This design was run with a modified .lib file in place of the original IHP SG13G2 PDK's. Gate delays, capacitances and power were changed (see the excerpt below), so these are not the results of the original IHP SG13G2. The PDK's .lef, .gds and wire RC files are unchanged.

**src/rtl/cpu_pkg.sv**
```systemverilog
// Shared CPU definitions: datapath width, control-flow opcodes and the
// branch controller state encoding.
package cpu_pkg;

  localparam int DATA_W = 32;

  localparam logic [5:0] JUMP_OP = 6'b010101;
  localparam logic [5:0] BRA_OP  = 6'b010110;

  typedef enum logic [1:0] {
    IDLE,
    WAIT_OPND,
    RESOLVE,
    REDIRECT
  } state_t;

endpackage

```
**src/rtl/branch_target_unit.sv**
```systemverilog
// Redirect target generation: PC-relative add for BRA, absolute immediate
// for JUMP (and any other opcode, which never reaches a redirect).
module branch_target_unit #(
  parameter int DATA_W = cpu_pkg::DATA_W
) (
  input  logic [5:0]        opcode,
  input  logic [DATA_W-1:0] pc_delay,
  input  logic [DATA_W-1:0] immediate_value_sign,
  output logic [DATA_W-1:0] target
);
  import cpu_pkg::*;

  // The add is modulo 2^DATA_W; a carry out of the top bit is dropped.
  always_comb begin
    target = immediate_value_sign;
    if (opcode == BRA_OP) begin
      target = pc_delay + immediate_value_sign;
    end
  end

endmodule

```
**src/rtl/branch_controller.sv**
```systemverilog
// Branch/jump resolution: stalls fetch while operands arrive from the
// multi-cycle register file, compares them, then redirects and flushes.
module branch_controller #(
  parameter int DATA_W   = cpu_pkg::DATA_W,
  parameter int MAX_WAIT = 7,
  parameter int CNT_W    = 3
) (
  input  logic              clk,
  input  logic              rst_n,
  input  logic              instr_valid,
  input  logic [5:0]        opcode,
  input  logic [DATA_W-1:0] pc_delay,
  input  logic [DATA_W-1:0] immediate_value_sign,
  input  logic [DATA_W-1:0] rs1_value,
  input  logic [DATA_W-1:0] rs2_value,
  input  logic              rf_rd_valid,
  output logic [DATA_W-1:0] pc_next,
  output logic              pc_load,
  output logic              branch_taken,
  output logic              stall,
  output logic              flush,
  output logic              busy,
  output logic              rf_timeout
);
  import cpu_pkg::*;

  state_t            r_state;
  logic [5:0]        r_opcode;
  logic [DATA_W-1:0] r_pc;
  logic [DATA_W-1:0] r_imm;
  logic [DATA_W-1:0] r_rs1;
  logic [DATA_W-1:0] r_rs2;
  logic [DATA_W-1:0] r_pc_hold;
  logic [CNT_W-1:0]  r_cnt;
  logic              r_redirect;
  logic              r_timeout;

  logic [DATA_W-1:0] w_target;
  logic              w_recognised;
  logic              w_capture;

  assign w_recognised = (opcode == JUMP_OP) || (opcode == BRA_OP);
  assign w_capture    = rst_n && instr_valid && w_recognised && (r_state == IDLE);

  branch_target_unit #(
    .DATA_W(DATA_W)
  ) u_target (
    .opcode               (r_opcode),
    .pc_delay             (r_pc),
    .immediate_value_sign (r_imm),
    .target               (w_target)
  );

  always_ff @(posedge clk or negedge rst_n) begin
    if (!rst_n) begin
      r_state    <= IDLE;
      r_opcode   <= '0;
      r_pc       <= '0;
      r_imm      <= '0;
      r_rs1      <= '0;
      r_rs2      <= '0;
      r_pc_hold  <= '0;
      r_cnt      <= '0;
      r_redirect <= 1'b0;
      r_timeout  <= 1'b0;
    end else begin
      r_redirect <= 1'b0;
      unique case (r_state)
        IDLE: begin
          if (w_capture) begin
            r_opcode <= opcode;
            r_pc     <= pc_delay;
            r_imm    <= immediate_value_sign;
            r_cnt    <= '0;
            if (opcode == JUMP_OP) begin
              r_state    <= REDIRECT;
              r_redirect <= 1'b1;
            end else begin
              r_state <= WAIT_OPND;
            end
          end
        end
        // Operand arrival wins over the timeout on the final wait cycle.
        WAIT_OPND: begin
          if (rf_rd_valid) begin
            r_rs1   <= rs1_value;
            r_rs2   <= rs2_value;
            r_state <= RESOLVE;
          end else if (r_cnt == CNT_W'(MAX_WAIT - 1)) begin
            r_cnt     <= CNT_W'(MAX_WAIT);
            r_timeout <= 1'b1;
            r_state   <= IDLE;
          end else begin
            r_cnt <= r_cnt + 1'b1;
          end
        end
        RESOLVE: begin
          if (r_rs1 == r_rs2) begin
            r_state    <= REDIRECT;
            r_redirect <= 1'b1;
          end else begin
            r_state <= IDLE;
          end
        end
        REDIRECT: begin
          r_pc_hold <= w_target;
          r_state   <= IDLE;
        end
        default: r_state <= IDLE;
      endcase
    end
  end

  // The target is live during REDIRECT and held afterwards until the next one.
  assign pc_next      = (r_state == REDIRECT) ? w_target : r_pc_hold;
  assign pc_load      = r_redirect;
  assign branch_taken = r_redirect;
  assign flush        = r_redirect;
  assign busy         = (r_state != IDLE);
  assign stall        = busy || w_capture;
  assign rf_timeout   = r_timeout;

endmodule

```
**config.mk**
```make
export PLATFORM = ihp-sg13g2
export DESIGN_NAME = branch_controller
export DESIGN_NICKNAME = d
export VERILOG_FILES = /design/src/rtl/cpu_pkg.sv /design/src/rtl/branch_target_unit.sv /design/src/rtl/branch_controller.sv
export SDC_FILE = /design/constraint.sdc
export NUM_CORES = 1
export LEC_CHECK = 0
export BUFFER_PORTS_ARGS = -buffer_cell sg13g2_buf_2
export CORE_ASPECT_RATIO = 1.1
export CORE_UTILIZATION = 50
export DETAILED_ROUTE_END_ITERATION = 6
export LIB_FILES = /design/modified/sg13g2_stdcell_typ_1p20V_25C.lib
export PLACE_DENSITY = 0.74
export REMOVE_ABC_BUFFERS = 1
export SLEW_MARGIN = 0
export SYNTH_ARGS = -nofsm -noshare
export SYNTH_HDL_FRONTEND = slang
export SYNTH_SLANG_ARGS = --single-unit
```
**constraint.sdc**
```tcl
create_clock -name clk -period 7.3 [get_ports clk]
set_input_delay 0.73 -clock clk [delete_from_list [all_inputs] [get_ports clk]]
set_output_delay 0.73 -clock clk [all_outputs]
set_load 0.02 [all_outputs]
```
**ihp-sg13g2_excerpts/config.mk**
```make
# From ihp-sg13g2/config.mk (excerpt)
# The design's config.mk overrides what is set with ?=.
export DONT_USE_CELLS += \
sg13g2_lgcp_1 \
sg13g2_sighold \
sg13g2_slgcp_1 \
sg13g2_dfrbp_2
export CORE_MARGIN ?= 17.5
export PLACE_DENSITY ?= 0.65
export MIN_ROUTING_LAYER    ?= Metal2
export MAX_ROUTING_LAYER    ?= Metal5
```
**ihp-sg13g2_excerpts/tech.lef**
```lef
# From ihp-sg13g2/lef/sg13g2_tech.lef (excerpt)
LAYER Metal2
  TYPE ROUTING ;
  DIRECTION VERTICAL ;
  PITCH 0.48 ;
  WIDTH 0.20 ;
END Metal2
LAYER Metal3
  TYPE ROUTING ;
  DIRECTION HORIZONTAL ;
  PITCH 0.42 ;
  WIDTH 0.20 ;
END Metal3
LAYER Metal4
  TYPE ROUTING ;
  DIRECTION VERTICAL ;
  PITCH 0.48 ;
  WIDTH 0.20 ;
END Metal4
LAYER Metal5
  TYPE ROUTING ;
  DIRECTION HORIZONTAL ;
  PITCH 0.42 ;
  WIDTH 0.20 ;
END Metal5
# From ihp-sg13g2/lef/sg13g2_stdcell.lef (excerpt)
SITE CoreSite
  CLASS CORE ;
  SIZE 0.48 BY 3.78 ;
END CoreSite
```
**ihp-sg13g2_excerpts/setRC.tcl**
```tcl
# From ihp-sg13g2/setRC.tcl (excerpt)
# Resistance in kohm and capacitance in pF, per um of wire. Final timing uses extracted values instead.
set_layer_rc -layer Metal2 -resistance 2.53519E-03 -capacitance 1.69121E-04
set_layer_rc -layer Metal3 -resistance 1.54329E-03 -capacitance 1.82832E-04
set_layer_rc -layer Metal4 -resistance 6.31424E-04 -capacitance 1.66454E-04
set_layer_rc -layer Metal5 -resistance 6.84051E-04 -capacitance 8.57431E-05
set_wire_rc -signal -resistance 2.07259E-03 -capacitance 1.73072E-04
set_wire_rc -clock -resistance 2.48603E-03 -capacitance 1.44812E-04
```
**ihp-sg13g2_excerpts/modified/cells.lib**
```liberty
/* modified .lib (not the original values) */
/* Excerpt of the modified library that the flow read. Cells: for some kinds of gate, the type with
   the most total area after synthesis of run 1. It also covers part of the worst setup path after
   layout of run 1. Delay tables are given for some arcs of that path, cut to the rows and columns
   near its slews and loads. Of an arc's conditions, only those that set its delay on the path are
   kept. The other tables are samples, cut to their first index points. Everything else is left out.
   */
/* /design/modified/sg13g2_stdcell_typ_1p20V_25C.lib (modified) */
library (sg13g2_stdcell_typ_1p20V_25C) {
  delay_model : table_lookup;
  capacitive_load_unit (1,pf);
  leakage_power_unit : "1pW";
  time_unit : "1ns";
  voltage_unit : "1V";
  nom_voltage : 1.2;
  power_lut_template (POWER_7x7ds1) {
    variable_1 : input_transition_time;
    variable_2 : total_output_net_capacitance;
  }
  lu_table_template (TIMING_DELAY_7x7ds1) {
    variable_1 : input_net_transition;
    variable_2 : total_output_net_capacitance;
  }
  power_lut_template (passive_POWER_7x1ds1) {
    variable_1 : input_transition_time;
  }
  cell (sg13g2_a21oi_1) {
    area : 9.072;
    cell_leakage_power : 170.571;
    pin (Y) {
      direction : "output";
      function : "!((A1*A2)+B1)";
    }
    pin (A1) {
      direction : "input";
      capacitance : 0.00241114;
    }
    pin (A2) {
      direction : "input";
      capacitance : 0.00243959;
    }
    pin (B1) {
      direction : "input";
      capacitance : 0.00230263;
    }
  }
  cell (sg13g2_a221oi_1) {
    area : 14.5152;
    pin (Y) {
      direction : "output";
      function : "!((A1*A2)+(B1*B2)+C1)";
      timing () {
        related_pin : "B1";
        timing_sense : negative_unate;
        timing_type : combinational;
        when : "(A1 * !A2 * B2 * !C1)";
        cell_rise (TIMING_DELAY_7x7ds1) {
          index_1 ("0.0186, 0.0966, 0.174");
          index_2 ("0.001, 0.0234");
          values ( \
            "0.108797, 0.337704", \
            "0.1392, 0.371583", \
            "0.161408, 0.401185" \
          );
        }
      }
    }
    pin (A1) {
      direction : "input";
      capacitance : 0.00237324;
    }
    pin (A2) {
      direction : "input";
      capacitance : 0.00240198;
    }
    pin (B1) {
      direction : "input";
      capacitance : 0.00233962;
    }
    pin (B2) {
      direction : "input";
      capacitance : 0.00241647;
    }
    pin (C1) {
      direction : "input";
      capacitance : 0.00228472;
    }
  }
  cell (sg13g2_and2_1) {
    area : 9.072;
    cell_leakage_power : 297.238;
    pin (X) {
      direction : "output";
      function : "(A*B)";
      timing () {
        related_pin : "A";
        timing_sense : positive_unate;
        timing_type : combinational;
        cell_rise (TIMING_DELAY_7x7ds1) {
          index_1 ("0.0186, 0.0966, 0.174");
          index_2 ("0.001, 0.0234");
          values ( \
            "0.0895016, 0.182361", \
            "0.132958, 0.227131", \
            "0.161475, 0.256763" \
          );
        }
      }
    }
    pin (A) {
      direction : "input";
      capacitance : 0.00213575;
    }
    pin (B) {
      direction : "input";
      capacitance : 0.00213034;
    }
  }
  cell (sg13g2_buf_1) {
    area : 7.2576;
    cell_leakage_power : 134.587;
    pin (X) {
      direction : "output";
      function : "A";
    }
    pin (A) {
      direction : "input";
      capacitance : 0.00194652;
    }
  }
  cell (sg13g2_buf_2) {
    area : 9.072;
    pin (X) {
      direction : "output";
      function : "A";
      timing () {
        related_pin : "A";
        timing_sense : positive_unate;
        timing_type : combinational;
        cell_fall (TIMING_DELAY_7x7ds1) {
          index_1 ("0.0966, 0.174");
          index_2 ("0.001, 0.0468, 0.078");
          values ( \
            "0.126527, 0.208194, 0.253984", \
            "0.157537, 0.241679, 0.287668" \
          );
        }
      }
    }
    pin (A) {
      direction : "input";
      capacitance : 0.00225256;
    }
  }
  cell (sg13g2_dfrbpq_1) {
    area : 48.9888;
    cell_leakage_power : 694.302;
    pin (Q) {
      direction : "output";
      function : "IQ";
      timing () {
        related_pin : "CLK";
        timing_sense : non_unate;
        timing_type : rising_edge;
        cell_fall (TIMING_DELAY_7x7ds1) {
          index_1 ("0.0186, 0.0966");
          index_2 ("0.001, 0.0234, 0.039");
          values ( \
            "0.237599, 0.322042, 0.375346", \
            "0.295517, 0.380154, 0.433669" \
          );
        }
      }
    }
    pin (CLK) {
      direction : "input";
      capacitance : 0.00265889;
      internal_power () {
        rise_power (passive_POWER_7x1ds1) {
          index_1 ("0.0186, 0.0966");
          values ( \
            "0.0124829, 0.0120464" \
          );
        }
      }
    }
    pin (D) {
      direction : "input";
      capacitance : 0.00136284;
    }
    pin (RESET_B) {
      direction : "input";
      capacitance : 0.00488319;
    }
    ff (IQ,IQN) {
      clear : "RESET_B'";
      clocked_on : "CLK";
      next_state : "D";
    }
  }
  cell (sg13g2_inv_1) {
    area : 5.4432;
    cell_leakage_power : 81.9042;
    pin (Y) {
      direction : "output";
      function : "!(A)";
      timing () {
        related_pin : "A";
        timing_sense : negative_unate;
        timing_type : combinational;
        cell_rise (TIMING_DELAY_7x7ds1) {
          index_1 ("0.0186, 0.0966");
          index_2 ("0.001, 0.0234, 0.039");
          values ( \
            "0.0224155, 0.0925376, 0.139669", \
            "0.0434184, 0.138843, 0.187853" \
          );
        }
      }
    }
    pin (A) {
      direction : "input";
      capacitance : 0.00309685;
    }
  }
  cell (sg13g2_mux2_1) {
    area : 18.144;
    cell_leakage_power : 541.946;
    pin (X) {
      direction : "output";
      function : "(!S*A0)+(S*A1)";
      timing () {
        related_pin : "A0";
        timing_sense : positive_unate;
        timing_type : combinational;
        cell_rise (TIMING_DELAY_7x7ds1) {
          index_1 ("0.0186, 0.0966, 0.174");
          index_2 ("0.001, 0.0234, 0.039");
          values ( \
            "0.0948702, 0.179673, 0.232977", \
            "0.137516, 0.222718, 0.276138", \
            "0.166536, 0.252811, 0.306403" \
          );
        }
      }
      internal_power () {
        related_pin : "S";
        rise_power (POWER_7x7ds1) {
          index_1 ("0.0186, 0.0966");
          index_2 ("0.001, 0.0234, 0.039");
          values ( \
            "0.00680758, 0.00709303, 0.00711365", \
            "0.00673907, 0.00701005, 0.00705385" \
          );
        }
      }
    }
    pin (A0) {
      direction : "input";
      capacitance : 0.00258591;
    }
    pin (A1) {
      direction : "input";
      capacitance : 0.00268269;
    }
    pin (S) {
      direction : "input";
      capacitance : 0.00469679;
    }
  }
  cell (sg13g2_nand2_1) {
    area : 7.2576;
    cell_leakage_power : 176.303;
    pin (Y) {
      direction : "output";
      function : "!(A*B)";
    }
    pin (A) {
      direction : "input";
      capacitance : 0.00288593;
    }
    pin (B) {
      direction : "input";
      capacitance : 0.00297812;
    }
  }
  cell (sg13g2_nand3b_1) {
    area : 12.7008;
    pin (Y) {
      direction : "output";
      function : "!(!A_N*B*C)";
      timing () {
        related_pin : "A_N";
        timing_sense : positive_unate;
        timing_type : combinational;
        cell_fall (TIMING_DELAY_7x7ds1) {
          index_1 ("0.0186, 0.0966");
          index_2 ("0.001, 0.0234, 0.039");
          values ( \
            "0.122598, 0.344632, 0.494879", \
            "0.173411, 0.395476, 0.546152" \
          );
        }
      }
    }
    pin (A_N) {
      direction : "input";
      capacitance : 0.00222256;
    }
    pin (B) {
      direction : "input";
      capacitance : 0.00297309;
    }
    pin (C) {
      direction : "input";
      capacitance : 0.00298984;
    }
  }
  cell (sg13g2_nor2_1) {
    area : 7.2576;
    cell_leakage_power : 189.895;
    pin (Y) {
      direction : "output";
      function : "!(A+B)";
    }
    pin (A) {
      direction : "input";
      capacitance : 0.00252376;
    }
    pin (B) {
      direction : "input";
      capacitance : 0.00242282;
    }
  }
  cell (sg13g2_nor4_2) {
    area : 21.7728;
    pin (Y) {
      direction : "output";
      function : "!(A+B+C+D)";
      timing () {
        related_pin : "A";
        timing_sense : negative_unate;
        timing_type : combinational;
        cell_rise (TIMING_DELAY_7x7ds1) {
          index_1 ("0.0186, 0.0966, 0.174");
          index_2 ("0.001, 0.0468");
          values ( \
            "0.186823, 0.648672", \
            "0.229589, 0.692362", \
            "0.257568, 0.725179" \
          );
        }
      }
    }
    pin (A) {
      direction : "input";
      capacitance : 0.00477987;
    }
    pin (B) {
      direction : "input";
      capacitance : 0.00474524;
    }
    pin (C) {
      direction : "input";
      capacitance : 0.00470781;
    }
    pin (D) {
      direction : "input";
      capacitance : 0.0045932;
    }
  }
  cell (sg13g2_o21ai_1) {
    area : 9.072;
    cell_leakage_power : 273.542;
    pin (Y) {
      direction : "output";
      function : "!((A1+A2)*B1)";
      timing () {
        related_pin : "A2";
        timing_sense : negative_unate;
        timing_type : combinational;
        cell_fall (TIMING_DELAY_7x7ds1) {
          index_1 ("0.3294, 0.6408");
          index_2 ("0.001, 0.0234, 0.039");
          values ( \
            "0.0939139, 0.253977, 0.333326", \
            "0.110141, 0.327008, 0.424418" \
          );
        }
      }
    }
    pin (A1) {
      direction : "input";
      capacitance : 0.00323669;
    }
    pin (A2) {
      direction : "input";
      capacitance : 0.00320698;
    }
    pin (B1) {
      direction : "input";
      capacitance : 0.00308124;
    }
  }
  cell (sg13g2_or4_1) {
    area : 14.5152;
    cell_leakage_power : 232.084;
    pin (X) {
      direction : "output";
      function : "(A+B+C+D)";
      timing () {
        related_pin : "A";
        timing_sense : positive_unate;
        timing_type : combinational;
        cell_rise (TIMING_DELAY_7x7ds1) {
          index_1 ("0.0186, 0.0966");
          index_2 ("0.001, 0.0234");
          values ( \
            "0.06755, 0.137191", \
            "0.11063, 0.180118" \
          );
        }
      }
    }
    pin (A) {
      direction : "input";
      capacitance : 0.00232906;
    }
    pin (B) {
      direction : "input";
      capacitance : 0.00224744;
    }
    pin (C) {
      direction : "input";
      capacitance : 0.00221795;
    }
    pin (D) {
      direction : "input";
      capacitance : 0.00214406;
    }
  }
  cell (sg13g2_xnor2_1) {
    area : 14.5152;
    cell_leakage_power : 407.063;
    pin (Y) {
      direction : "output";
      function : "!(A^B)";
      timing () {
        related_pin : "A";
        timing_sense : non_unate;
        timing_type : combinational;
        cell_rise (TIMING_DELAY_7x7ds1) {
          index_1 ("0.0186, 0.0966, 0.174");
          index_2 ("0.001, 0.0234");
          values ( \
            "0.0538521, 0.184551", \
            "0.0811184, 0.216397", \
            "0.0980567, 0.243903" \
          );
        }
      }
      internal_power () {
        related_pin : "B";
        rise_power (POWER_7x7ds1) {
          index_1 ("0.0186, 0.0966, 0.174");
          index_2 ("0.001, 0.0234");
          values ( \
            "0.00556826, 0.00554512", \
            "0.00533223, 0.00544258", \
            "0.00533613, 0.00545234" \
          );
        }
      }
    }
    pin (A) {
      direction : "input";
      capacitance : 0.00466609;
    }
    pin (B) {
      direction : "input";
      capacitance : 0.0042233;
    }
  }
}
```
The following results are with the modified .lib, not the original.
-- Yosys cells after proc, flatten, opt, wreduce, memory -nomap -nowiden
Cells that the tools add are included.
- register bits after elaboration: 173
- input port bits: 138
- equality and inequality tests: 11
- reductions and logical operators: 13
- add/sub/neg operators: 2
- bitwise operators: 1
- multiplexer cells: 16
- operators by type and width (operator ; count):
    2-to-1 mux 32 bit ; 2
    adder 32 bit ; 1
    == test 32 bit ; 1
    == test 6 x 5 -> 1 bit (second input constant) ; 3
    2-to-1 mux 2 bit ; 5
    2-to-1 mux 3 bit ; 3
    one-hot mux 2 bit (4 select lines) ; 1
    one-hot mux 3 bit (2 select lines) ; 1
    AND reduction 2 bit ; 3
    AND reduction 3 bit ; 2
    == test 2 bit (second input constant) ; 2
    != test 2 bit (second input constant) ; 2
    nonzero test 2 bit ; 2
    adder 3 x 1 -> 3 bit (second input constant) ; 1
    == test 3 bit (second input constant) ; 1
    logical AND 1 bit ; 3
    2-to-1 mux 1 bit ; 3
    != test 3 bit (second input constant) ; 1
    == test 2 x 1 -> 1 bit (second input constant) ; 1
    zero test 2 bit ; 1
    logical OR 1 bit ; 2
    one-hot mux 1 bit (2 select lines) ; 1
    inverter 1 bit ; 1

-- Logic depth before layout (Yosys ltp)
Gate-level depths: netlist of run 1.
- word-level depth: 6
- depth in mapped cells: 16
- gate-level depth less buffers: 12

-- Hierarchy
A second synthesis of run 1 with hierarchy kept.
- cell total of the unflattened synthesis: 789
- area, all modules: 16187.7 um^2
- by module, submodules not included (module ; area an instance (um^2) ; instances ; cells an instance):
    branch_controller ; 12689.8 ; 1 ; 450
    branch_target_unit ; 3497.9 ; 1 ; 339

-- Worst setup path after synthesis of run 1
No wires, ideal clock.
- path kind: reg-to-output
- from: register r_imm[2]
- to: output port pc_next[25]
- slack: 4.037 ns
- stages on the path, launching flop included: 16
- data arrival time: 2.533 ns
- required time: 6.570 ns
- cells stage by stage: dfrbpq_1 -> buf_16 -> a21o_1 -> a221oi_1 -> a21o_2 -> a21oi_2 -> or4_1 -> buf_4 -> a21oi_2 -> nor3_1 -> a21o_1 -> buf_2 -> a221oi_1 -> nand3b_1 -> nor4_2 -> nand3b_1
- longest elaborated chain between the ends: 3
- ends and longest elaborated chain (item ; line ; text):
    start, declared ; branch_controller.sv:30 ; logic [DATA_W-1:0] r_imm;
    start signal, assigned ; branch_controller.sv:73 ; r_imm <= immediate_value_sign;
    adder 32 bit ; branch_target_unit.sv:17 ; target = pc_delay + immediate_value_sign;
    2-to-1 mux 32 bit ; branch_target_unit.sv:16 ; if (opcode == BRA_OP) begin
    2-to-1 mux 32 bit ; n/a ;
    end, declared ; branch_controller.sv:17 ; output logic [DATA_W-1:0] pc_next,
Every way passes these cells.

-- Worst setup path in the final report of run 1
- from: register r_imm[2]
- to: output port pc_next[30]
Same word-level chain as after synthesis.

-- Use of the excerpt's cells after synthesis of run 1
- cells by type (cell ; count ; total area (um^2)):
    dfrbpq_1 ; 173 ; 8475.1
    mux2_1 ; 129 ; 2340.6
    xnor2_1 ; 52 ; 754.8
    o21ai_1 ; 68 ; 616.9
    nand2_1 ; 71 ; 515.3
    nor2_1 ; 54 ; 391.9
    a21oi_1 ; 35 ; 317.5
    buf_1 ; 42 ; 304.8
    buf_2 ; 23 ; 208.7
    inv_1 ; 36 ; 196.0
    and2_1 ; 19 ; 172.4
    a221oi_1 ; 9 ; 130.6
    or4_1 ; 6 ; 87.1
    nand3b_1 ; 6 ; 76.2
    nor4_2 ; 2 ; 43.5
    other types (23) ; 169 ; 2084.2
    total ; 894 ; 16715.5

-- Slew, load and delay along the final worst setup path of run 1
Extracted parasitics: loads include the wires, and delays are computed at the effective capacitance, not at the whole load.
- path kind: reg-to-output
- launch clock arrival: 0.4700 ns
- arc by arc (cell ; timing arc ; transitions ; input wire delay (ns) ; input slew (ns) ; load (pF) ; cell delay (ns)):
    dfrbpq_1 ; CLK->Q ; rise->fall ; 0.0000 ; 0.0334 ; 0.0270 ; 0.3452
    a21o_1 ; A2->X ; fall->fall ; 0.0003 ; 0.1362 ; 0.0066 ; 0.1819
    a221oi_1 ; B2->Y ; fall->rise ; 0.0000 ; 0.0435 ; 0.0158 ; 0.2834
    a21o_2 ; A2->X ; rise->rise ; 0.0002 ; 0.2916 ; 0.0090 ; 0.2203
    a21oi_2 ; A2->Y ; rise->fall ; 0.0001 ; 0.0473 ; 0.0177 ; 0.0998
    nor4_2 ; A->Y ; fall->rise ; 0.0004 ; 0.0897 ; 0.0176 ; 0.3930
    o21ai_1 ; A2->Y ; rise->fall ; 0.0004 ; 0.3472 ; 0.0044 ; 0.1199
    a221oi_1 ; B1->Y ; fall->rise ; 0.0000 ; 0.0778 ; 0.0115 ; 0.2407
    a21o_1 ; B1->X ; rise->rise ; 0.0001 ; 0.2338 ; 0.0176 ; 0.1969
    a22oi_1 ; B1->Y ; rise->fall ; 0.0003 ; 0.0958 ; 0.0076 ; 0.1091
    o21ai_1 ; A2->Y ; fall->rise ; 0.0001 ; 0.1104 ; 0.0069 ; 0.1407
    a21oi_1 ; A1->Y ; rise->fall ; 0.0000 ; 0.1194 ; 0.0048 ; 0.1065
    nand3b_1 ; A_N->Y ; fall->fall ; 0.0001 ; 0.0725 ; 0.0056 ; 0.2028
    buf_2 ; A->X ; fall->fall ; 0.0000 ; 0.1215 ; 0.0232 ; 0.1762
- data arrival time: 3.2891 ns
- required time: 6.5700 ns
- slack: 3.2809 ns

The following results are with the modified .lib, not the original.
==> impl_metrics.py, run 1 <==
metrics = {
    "clock_tree": {
        "clock-sinks": 173,
        "cts_max_level": 5,
        "insertion_delay_ns": 0.48,
        "cts.repair.resized": 0,
        "cts_setup_buffers": 0,
        "clk_pin_slew_worst_paths_ns": 0.03,
        "cts_buffers": 49,
        "cts-root-buf": "buf_8",
        "ctsHoldBuffers": 0,
        "clock_path_buffers": 3,
        "cts_tree": "built",
    },
    "worst_setup_path": {
        "path_class": "reg -> out",
        "cp.required_ns": 6.57,
        "cp-start-kind": "register",
        "critPathArrivalTime_ns": 3.29,
        "crit_path_cell_trace": "a21o_1 > a221oi_1 > a21o_2 > a21oi_2 > nor4_2 > o21ai_1 > a221oi_1 > a21o_1 > a22oi_1 > o21ai_1 > a21oi_1 > nand3b_1 > buf_2",
        "worst_path_max_delay_cell": "nor4_2",
        "cpPeakStageDelay_ns": 0.39,
        "end_kind": "output port",
        "reg2reg_depth": 11,
        "path_max_fanout": 7,
    },
    "global_routing": {
        "grt_pass1_vias": 7139,
        "grt_overflow": 0,
        "grt_max_degree": 17,
        "grtUsageTotal_pct": 8.59,
        "grt_pass1_wl_um": 47500,
        "antenna_found_initial": 0,
    },
    "placement": {
        "place_ws_ns": 3.68,
        "io_buffer_count": 175,
        "gp_congestion": 0.564,
        "place_hpwl_um": 23500,
        "placed_area_um2": 17900,
    },
    "synthesis": {
        "synth-seq-area-share_pct": 50.7,
        "ys_seq_elements": 173,
        "yosys.area.top_type_share_pct": 50.7,
        "synthTopCellsByArea": "dfrbpq_1 51%, mux2_1 14%, xnor2_1 4.5%, o21ai_1 3.7%, nand2_1 3.1%",
        "synth.avg_cell_area_um2": 18.7,
        "ys.flop_type": "dfrbpq_1",
        "synth_cell_types": 38,
        "netlist_instances": 894,
        "yosysTopAreaCell": "dfrbpq_1",
        "synth_area_um2": 16700,
        "ys_warn_count": 1,
    },
    "floorplan": {
        "dieWidth_um": 209,
        "die_y_um": 227,
        "rows": 50,
        "floorplan.initialDensity_pct": 50.9,
        "tapCellCount": 0,
        "die_area_um2": 47500,
        "io_pins": 176,
        "core_area_um2": 32800,
    },
    "route": {
        "metal2_length_um": 15600,
        "vias": 6616,
        "wl_metal4_um": 262,
        "first_pass_iters": 4,
        "drc": 0,
        "ant_nets": 0,
        "drt-vias-per-instance": 5.93,
        "wl_per_cell_um": 26.9,
        "postRouteWirelength_um": 30000,
        "wl_metal3_um": 14100,
        "drt_iter0_markers": 322,
    },
    "power": {
        "power.density_nw_per_um2": 175,
        "p_clk_share_pct": 29.7,
        "p_seq_share_pct": 58.2,
        "power.switching_mw": 0.598,
        "switching_share_pct": 17.5,
        "irDropWorstVdd_mv": 1.86,
        "p_leak_nw": 1780,
        "power.internal_mw": 2.82,
        "power_frac_comb_pct": 12.1,
    },
    "worst_hold_path": {
        "hold-path-cell-count": 1,
        "min_path_type": "reg -> reg",
    },
    "timing": {
        "fin_ws_ns": 3.28,
        "finalSetupTns_ns": 0,
        "relSlewSlack_pct": 79.7,
        "finalSetupViolCount": 0,
        "hold_viol": 0,
        "skew_ns": 0.00939,
        "worstMarginPinSlew_ns": 0.509,
        "drv_slew": 0,
        "rsz0062_at_grt": "no",
        "finalCritPeriodShare_pct": 55.1,
        "final.min_clock_period_ns": 4.02,
        "fmax_ghz": 0.249,
        "fanout_violations": 1,
    },
    "status": {
        "status": "finished with violations",
        "violations": "fanout limit",
    },
    "final_layout": {
        "mostFrequentLayoutCell": "buf_2",
        "final_cell_area_um2": 19500,
        "insertedDiodeCount": 0,
        "fin_nets": 1243,
        "syn_to_final_growth_pct": 16.8,
        "n_fill_cell": 1695,
        "drive_gt1_share_pct": 21.0,
        "final_cell_mix": "175 x buf_2, 173 x dfrbpq_1, 129 x mux2_1",
    },
    "flow_run": {
        "drv_cap": 0,
    },
}
-- registers in the layout, indices dropped and copies added (netlist names) --
| name | count |
|---|---|
| r_imm | 32 |
| r_pc | 32 |
| r_pc_hold | 32 |
| r_rs1 | 32 |
| r_rs2 | 32 |
| r_opcode | 6 |
| r_cnt | 3 |
| r_state | 2 |
| branch_taken | 1 |
| rf_timeout | 1 |
-- power by group through the flow --
stage / Sequential (mW) / Clock, mW / Combinational (mW)
6_report: 1.99 / 1.01 / 0.414
5_1_grt: 2.02 / 1.07 / 0.462
4_1_cts: 1.99 / 1.03 / 0.416
3_5_place_dp: 2.01 / 0 / 0.413
3_3_place_gp: 2.00 / 0 / 0.405
2_1_floorplan: 1.97 / 0 / 0.320
-- worst paths after layout --
kind / start / endpoint / slack, ns
min: r_opcode[5] / r_opcode[5] / 0.42
min reg2reg: r_opcode[5] / r_opcode[5] / 0.42
max reg2reg: r_state[1] / r_pc[18] / 3.84
max: r_imm[2] / pc_next[30] / 3.28
max in group asynchronous: rst_n / r_imm[0] / 4.82
min in group asynchronous: rst_n / r_rs1[31] / 0.62
-- stage by stage --
step / cells / total power [mW] / util, % / hold WS, ns
3_5_place_dp: 1054 / 2.42 / 54.6 / 0.413
4_1_cts: 1116 / 3.44 / 59.4 / 0.428
2_1_floorplan: 811 / 2.29 / - / 0.387
3_3_place_gp: 1054 / 2.41 / 54.6 / 0.402
6_report: 1116 / 3.42 / 59.4 / 0.420
5_1_grt: 1116 / 3.55 / 59.4 / 0.451
-- worst max-delay path, delay by kind of cell, from the launching register on --
kind                   cells  cell delay, ns
AO/OA/AOI/OAI             10            1.70
buffers and inverters      1            0.18
flip-flops                 1            0.35
AND/OR/NAND/NOR            2            0.59
-- cells by family (layout without fill, tap and decap cells) --
| kind of cell | count (synthesis) | after routing | synth area share [%] |
|---|---|---|---|
| compound gates | 141 | 141 | 8.45 |
| xor+xnor | 87 | 87 | 7.55 |
| buf+inv | 119 | 341 | 6.26 |
| flops | 173 | 173 | 50.7 |
| mux | 130 | 130 | 14.1 |
| simple gates | 244 | 244 | 12.9 |
-- area by class of cell --
type / count / area, um^2 / share of cell area [%]
Clock buffer: 49 / 1500 / 7.71
Clock inverter: 13 / 70.8 / 0.362
Sequential cell: 173 / 8480 / 43.4
Multi-Input combinational cell: 602 / 7190 / 36.9
Inverter: 36 / 196 / 1.00
Timing Repair Buffer: 243 / 2080 / 10.7
-- metal layers --
metal	GRT usage (%)	part of all wire, %	vias to the layer above
Metal5	0	0	-
Metal4	0	0.87	0
Metal3	14.3	47	50
Metal2	20.7	52	2957
Metal1	-	-	3609
-- cells in the mapped netlist, types with 3 or more instances --
library cell,n
nand2b_1,7
and4_1,3
nand2_1,71
xnor2_1,52
nor2b_1,7
nor3_1,14
buf_8,5
buf_1,42
or2_1,8
dfrbpq_1,173
buf_2,23
inv_1,36
a221oi_1,9
a21oi_1,35
nand3_1,18
nor4_1,9
mux2_1,129
nand4_1,9
buf_4,12
nand3b_1,6
a22oi_1,14
and2_1,19
xor2_1,35
o21ai_1,68
or4_1,6
nor2_1,54
a21o_1,12
and3_1,6
Power figures use the tool's default switching activity.
==> inputs of run 2 (changes only) <==
--- a/config.mk
+++ b/config.mk
@@ -5,12 +5,13 @@
 export SDC_FILE = /design/constraint.sdc
 export NUM_CORES = 1
 export LEC_CHECK = 0
+export ABC_AREA = 1
 export BUFFER_PORTS_ARGS = -buffer_cell sg13g2_buf_2
 export CORE_ASPECT_RATIO = 1.1
 export CORE_UTILIZATION = 50
 export DETAILED_ROUTE_END_ITERATION = 6
 export LIB_FILES = /design/modified/sg13g2_stdcell_typ_1p20V_25C.lib
-export PLACE_DENSITY = 0.74
+export PLACE_DENSITY = 0.77
 export REMOVE_ABC_BUFFERS = 1
 export SLEW_MARGIN = 0
 export SYNTH_ARGS = -nofsm -noshare
==> constraint.sdc (replaced) <==
create_clock -name clk -period 3.55 [get_ports clk]
set_input_delay 0.355 -clock clk [delete_from_list [all_inputs] [get_ports clk]]
set_output_delay 0.355 -clock clk [all_outputs]
set_load 0.02 [all_outputs]
The following results are with the modified .lib, not the original.
==> impl_metrics.py, run 2 <==
metrics = {
    "global_routing": {
        "grt_max_degree": 17,
        "antenna_found_initial": 0,
        "grt_pass1_wl_um": 50400,
        "grt_pass1_vias": 7861,
        "grt_overflow": 0,
        "grtUsageTotal_pct": 9.66,
    },
    "final_layout": {
        "final_cell_area_um2": 20000,
        "syn_to_final_growth_pct": 27.4,
        "insertedDiodeCount": 0,
        "fin_cells": 1335,
        "fin_nets": 1462,
        "mostFrequentLayoutCell": "buf_2",
        "final_cell_mix": "179 x buf_2, 176 x buf_1, 170 x dfrbpq_1",
        "drive_gt1_share_pct": 21.3,
    },
    "floorplan": {
        "die_area_um2": 45000,
        "dieWidth_um": 204,
        "die_y_um": 221,
        "floorplan.initialDensity_pct": 51.4,
        "rows": 48,
        "core_area_um2": 30600,
        "tapCellCount": 0,
        "io_pins": 176,
    },
    "worst_setup_path": {
        "crit_top_cell": "a21oi_2",
        "cp-start-kind": "register",
        "endpoint": "pc_next[30]",
        "r2r-end": "r_pc_hold[30]",
        "worstReg2RegStart": "r_imm[0]",
        "cp_num_buf_inv": 3,
        "cp.required_ns": 3.19,
        "end_kind": "output port",
        "cp.depth": 28,
        "cpPeakStageDelay_ns": 0.29,
        "r2r_slack_ns": -0.04,
        "worst_path_max_delay_cell": "dfrbpq_1",
        "critPathTopFamily": "compound AO/OA/AOI/OAI gates",
        "critPathArrivalTime_ns": 3.95,
        "path_class": "reg -> out",
        "cp-startpoint": "r_imm[0]",
        "path_max_fanout": 2,
        "reg2reg_depth": 28,
    },
    "timing": {
        "finalSetupViolCount": 17,
        "skew_ns": 0.00979,
        "finalCritPeriodShare_pct": 121,
        "final.min_clock_period_ns": 4.31,
        "fmax_ghz": 0.232,
        "finalSetupTns_ns": -7.06,
        "hold_viol": 0,
        "drv_slew": 0,
        "rsz0062_at_grt": "yes",
        "fin_ws_ns": -0.756,
        "fanout_violations": 1,
        "relSlewSlack_pct": 73.7,
        "worstMarginPinSlew_ns": 0.660,
    },
    "synthesis": {
        "yosys.area.top_type_share_pct": 54.0,
        "synth.avg_cell_area_um2": 16.5,
        "ys_seq_elements": 173,
        "ys.flop_type": "dfrbpq_1",
        "synth_cell_types": 32,
        "synth_area_um2": 15700,
        "yosysTopAreaCell": "dfrbpq_1",
        "ys_warn_count": 1,
        "synthTopCellsByArea": "dfrbpq_1 54%, o21ai_1 8.3%, mux2_1 7.4%, nand2_1 5.9%, inv_1 4.4%",
        "synth_most_common_cell": "dfrbpq_1",
        "synthTopCellsByCount": "173 x dfrbpq_1, 143 x o21ai_1, 128 x inv_1, 128 x nand2_1, 64 x mux2_1",
        "netlist_instances": 951,
        "synth-seq-area-share_pct": 54.0,
    },
    "placement": {
        "place_hpwl_um": 24100,
        "placed_area_um2": 17700,
        "dp.cells": 1196,
        "gp_congestion": 0.575,
        "io_buffer_count": 175,
    },
    "route": {
        "wl_per_cell_um": 23.8,
        "vias": 7410,
        "ant_nets": 0,
        "drc": 0,
        "postRouteWirelength_um": 31800,
        "first_pass_iters": 4,
        "drt_iter0_markers": 346,
        "drt-vias-per-instance": 5.55,
    },
    "clock_tree": {
        "cts-root-buf": "buf_8",
        "clk_pin_slew_worst_paths_ns": 0.03,
        "cts_max_level": 5,
        "clock-sinks": 173,
        "insertion_delay_ns": 0.48,
        "cts_tree": "built",
        "ctsHoldBuffers": 0,
        "cts_buffers": 49,
        "clock_path_buffers": 3,
    },
    "power": {
        "irDropWorstVdd_mv": 5.34,
        "p_leak_nw": 1460,
        "power.density_nw_per_um2": 428,
        "total_power_mw": 8.56,
    },
    "flow_run": {
        "drv_cap": 0,
    },
    "status": {
        "violations": "fanout limit, setup timing",
        "status": "finished with violations",
    },
    "worst_hold_path": {
        "hold-path-cell-count": 3,
        "min_path_type": "in -> reg",
    },
}
run 2: repair_timing:
item / 4_1_cts / 5_1_grt
gates resized for setup: 6 / 14
setup endpoints to repair: 13 / 29
pin swaps: 22 / 34
setup buffers: 80 / 22
run 2: logic make-up after synthesis:
| group | Yosys count | share of synthesized area [%] |
|---|---|---|
| buffers and inverters | 177 | 7.11 |
| multiplexers | 64 | 7.40 |
| XOR/XNOR | 34 | 3.14 |
| flip-flops | 173 | 54.0 |
| AO/OA/AOI/OAI | 233 | 14.3 |
| AND/OR/NAND/NOR | 270 | 14.1 |
run 2: how the worst min path moves through the flow:
stage,start,end,slack (ns)
after CTS,rs1_value[26],r_rs1[26],0.07
final,rs1_value[26],r_rs1[26],0.11
after floorplan,r_opcode[0],r_opcode[0],0.40
after global routing,rs1_value[21],r_rs1[21],0.06
after detailed placement,r_pc_hold[28],r_pc_hold[28],0.41
after global placement,r_pc_hold[29],r_pc_hold[29],0.41
run 2: worst register-to-register path: cells and delay by family, from the launching register on:
kind	cells	stage delay, ns
AND/OR/NAND/NOR	6	0.66
flip-flops	1	0.29
XOR/XNOR	1	0.10
AO/OA/AOI/OAI	18	2.08
buffers and inverters	3	0.28
run 2: area by class of cell:
type                    count  area, um^2
clock buffers              49        1500
clock inverters            13        70.8
fillers                  1455       10600
inverters                 138         780
multi-input cells         601        6120
flip-flops and latches    173        8480
repair buffers            361        3040
run 2: power breakdown:
part,switching (mW),total [mW],internal (mW)
Clock,0.592,2.09,1.50
Combinational,1.11,2.13,1.02
Sequential,0.244,4.34,4.09
Total,1.95,8.56,6.61
run 2: per-stage QoR:
| step | hold slack, ns | util, % | setup WS (ns) |
|---|---|---|---|
| 2_1_floorplan | 0.396 | - | -1.29 |
| 3_3_place_gp | 0.415 | 58.1 | -0.119 |
| 3_5_place_dp | 0.413 | 58.1 | -0.223 |
| 4_1_cts | 0.0706 | 65.2 | -0.640 |
| 5_1_grt | 0.0620 | 65.4 | -1.05 |
| 6_report | 0.107 | 65.4 | -0.756 |
run 2: layer usage:
metal / vias to the layer above / wire length [um] / global-route usage [%]
Metal5: - / 0 / 0
Metal3: 145 / 14200 / 15.4
Metal1: 3988 / - / -
Metal2: 3277 / 16900 / 24.0
Metal4: 0 / 779 / 0.240
==> inputs of run 3 (changes only) <==
--- a/config.mk
+++ b/config.mk
@@ -10,8 +10,9 @@
 export CORE_ASPECT_RATIO = 1.1
 export CORE_UTILIZATION = 50
 export DETAILED_ROUTE_END_ITERATION = 6
+export GPL_ROUTABILITY_DRIVEN = 0
 export LIB_FILES = /design/modified/sg13g2_stdcell_typ_1p20V_25C.lib
-export PLACE_DENSITY = 0.77
+export PLACE_DENSITY_LB_ADDON = 0.12
 export REMOVE_ABC_BUFFERS = 1
 export SLEW_MARGIN = 0
 export SYNTH_ARGS = -nofsm -noshare
==> constraint.sdc (replaced) <==
create_clock -name clk -period 3.55 [get_ports clk]
set_input_delay 0.5325 -clock clk [delete_from_list [all_inputs] [get_ports clk]]
set_output_delay 0.5325 -clock clk [all_outputs]
set_load 0.02 [all_outputs]
The following results are with the modified .lib, not the original.
==> impl_metrics.py, run 3 (synthesis results as in run 2) <==
metrics = {
    "final_layout": {
        "final_cell_area_um2": 20100,
        "insertedDiodeCount": 0,
        "mostFrequentLayoutCell": "buf_2",
        "fin_nets": 1467,
        "syn_to_final_growth_pct": 27.9,
        "final_cell_mix": "180 x buf_2, 178 x buf_1, 170 x dfrbpq_1",
        "drive_gt1_share_pct": 21.6,
        "final_util_pct": 65.7,
    },
    "route": {
        "drc": 0,
        "vias": 7294,
        "ant_nets": 0,
        "postRouteWirelength_um": 31300,
        "wl_per_cell_um": 23.4,
        "drt-vias-per-instance": 5.44,
        "drt_iter0_markers": 305,
        "first_pass_iters": 4,
    },
    "timing": {
        "finalSetupTns_ns": -8.51,
        "final.min_clock_period_ns": 4.52,
        "relSlewSlack_pct": 78.1,
        "fin_ws_ns": -0.970,
        "finalCritPeriodShare_pct": 127,
        "hold_viol": 0,
        "fmax_ghz": 0.221,
        "fanout_violations": 1,
        "finalSetupViolCount": 18,
        "worstMarginPinSlew_ns": 0.548,
        "skew_ns": 0.00809,
        "rsz0062_at_grt": "yes",
        "drv_slew": 0,
    },
    "placement": {
        "io_buffer_count": 175,
        "placed_area_um2": 17800,
        "place_hpwl_um": 23900,
        "place_ws_ns": -0.296,
    },
    "worst_setup_path": {
        "cp.required_ns": 3.02,
        "worstReg2RegStart": "r_imm[0]",
        "path_max_fanout": 2,
        "cp-startpoint": "r_imm[0]",
        "crit_top_cell": "a21oi_2",
        "worst_path_max_delay_cell": "dfrbpq_2",
        "end_kind": "output port",
        "critPathArrivalTime_ns": 3.99,
        "cp-start-kind": "register",
        "cpPeakStageDelay_ns": 0.29,
        "path_class": "reg -> out",
    },
    "power": {
        "p_leak_nw": 1420,
        "irDropWorstVdd_mv": 9.34,
        "power.density_nw_per_um2": 420,
        "power.internal_mw": 6.55,
        "p_seq_share_pct": 51.3,
        "p_clk_share_pct": 24.8,
        "power.switching_mw": 1.88,
        "power_frac_comb_pct": 23.8,
        "total_power_mw": 8.43,
        "switching_share_pct": 22.3,
    },
    "floorplan": {
        "rows": 48,
        "tapCellCount": 0,
        "floorplan.initialDensity_pct": 51.4,
        "core_area_um2": 30600,
        "die_y_um": 221,
        "dieWidth_um": 204,
        "io_pins": 176,
        "die_area_um2": 45000,
    },
    "clock_tree": {
        "clk_pin_slew_worst_paths_ns": 0.04,
        "cts_max_level": 5,
        "insertion_delay_ns": 0.48,
        "clock_path_buffers": 3,
        "ctsHoldBuffers": 0,
        "clock-sinks": 173,
        "cts-root-buf": "buf_8",
        "cts_buffers": 49,
        "cts_tree": "built",
    },
    "global_routing": {
        "grt_max_degree": 17,
        "antenna_found_initial": 0,
        "grt_pass1_vias": 7916,
        "grt_pass1_wl_um": 50200,
        "grtUsageTotal_pct": 9.67,
        "grt_overflow": 0,
    },
    "status": {
        "violations": "fanout limit, setup timing",
        "status": "finished with violations",
    },
    "flow_run": {
        "drv_cap": 0,
    },
    "worst_hold_path": {
        "hold_path_startpoint": "immediate_value_sign[8]",
        "min_path_type": "in -> reg",
    },
}
-- run 3: power by group through the flow --
stage | sequential (mW) | clock [mW] | combinational, mW
4_1_cts | 4.33 | 2.11 | 2.03
6_report | 4.33 | 2.09 | 2.01
5_1_grt | 4.39 | 2.20 | 2.27
3_3_place_gp | 4.35 | 0 | 1.79
3_5_place_dp | 4.36 | 0 | 1.81
2_1_floorplan | 4.30 | 0 | 1.30
-- run 3: worst paths after layout --
kind                                  to  slack, ns  cells after the start
min reg2reg                   rf_timeout       0.41                      1
min                             r_imm[8]       0.28                      3
max reg2reg                r_pc_hold[30]      -0.01                     27
min in group asynchronous      r_rs2[17]       0.37                      1
max in group asynchronous       r_pc[23]       1.35                      7
max                          pc_next[30]      -0.97                     28
-- run 3: layer usage --
metal | wire, um | global-route usage [%] | part of all wire [%]
Metal3 | 14000 | 15.3 | 45
Metal2 | 16600 | 24.2 | 53
Metal5 | 0 | 0 | 0
Metal4 | 610 | 0.240 | 1.9
-- run 3: area by class of cell --
type / count / area [um^2]
fill: 1521 / 10500
timing repair buffer: 366 / 3110
multi-input combinational: 601 / 6130
clock inverter: 13 / 70.8
sequential: 173 / 8480
clock buffer: 49 / 1500
inverter: 138 / 780
-- run 3: what timing repair did --
item	in CTS	in global routing
setup endpoints to repair	15	36
gates cloned	0	0
setup buffers	108	28
pin swaps	6	27
resized for setup	4	24
-- run 3: worst max-delay path, delay by kind of cell (launching register included) --
kind	cells	cell delay, ns
xor+xnor	1	0.10
flops	1	0.29
buf+inv	3	0.32
compound gates	18	2.21
simple gates	6	0.60
-- run 3: metrics by stage --
stage,hold slack (ns),cells
floorplan,0.396,912
global placement,0.397,1207
detailed placement,0.397,1207
CTS,0.260,1377
global route,0.252,1340
finish,0.284,1340
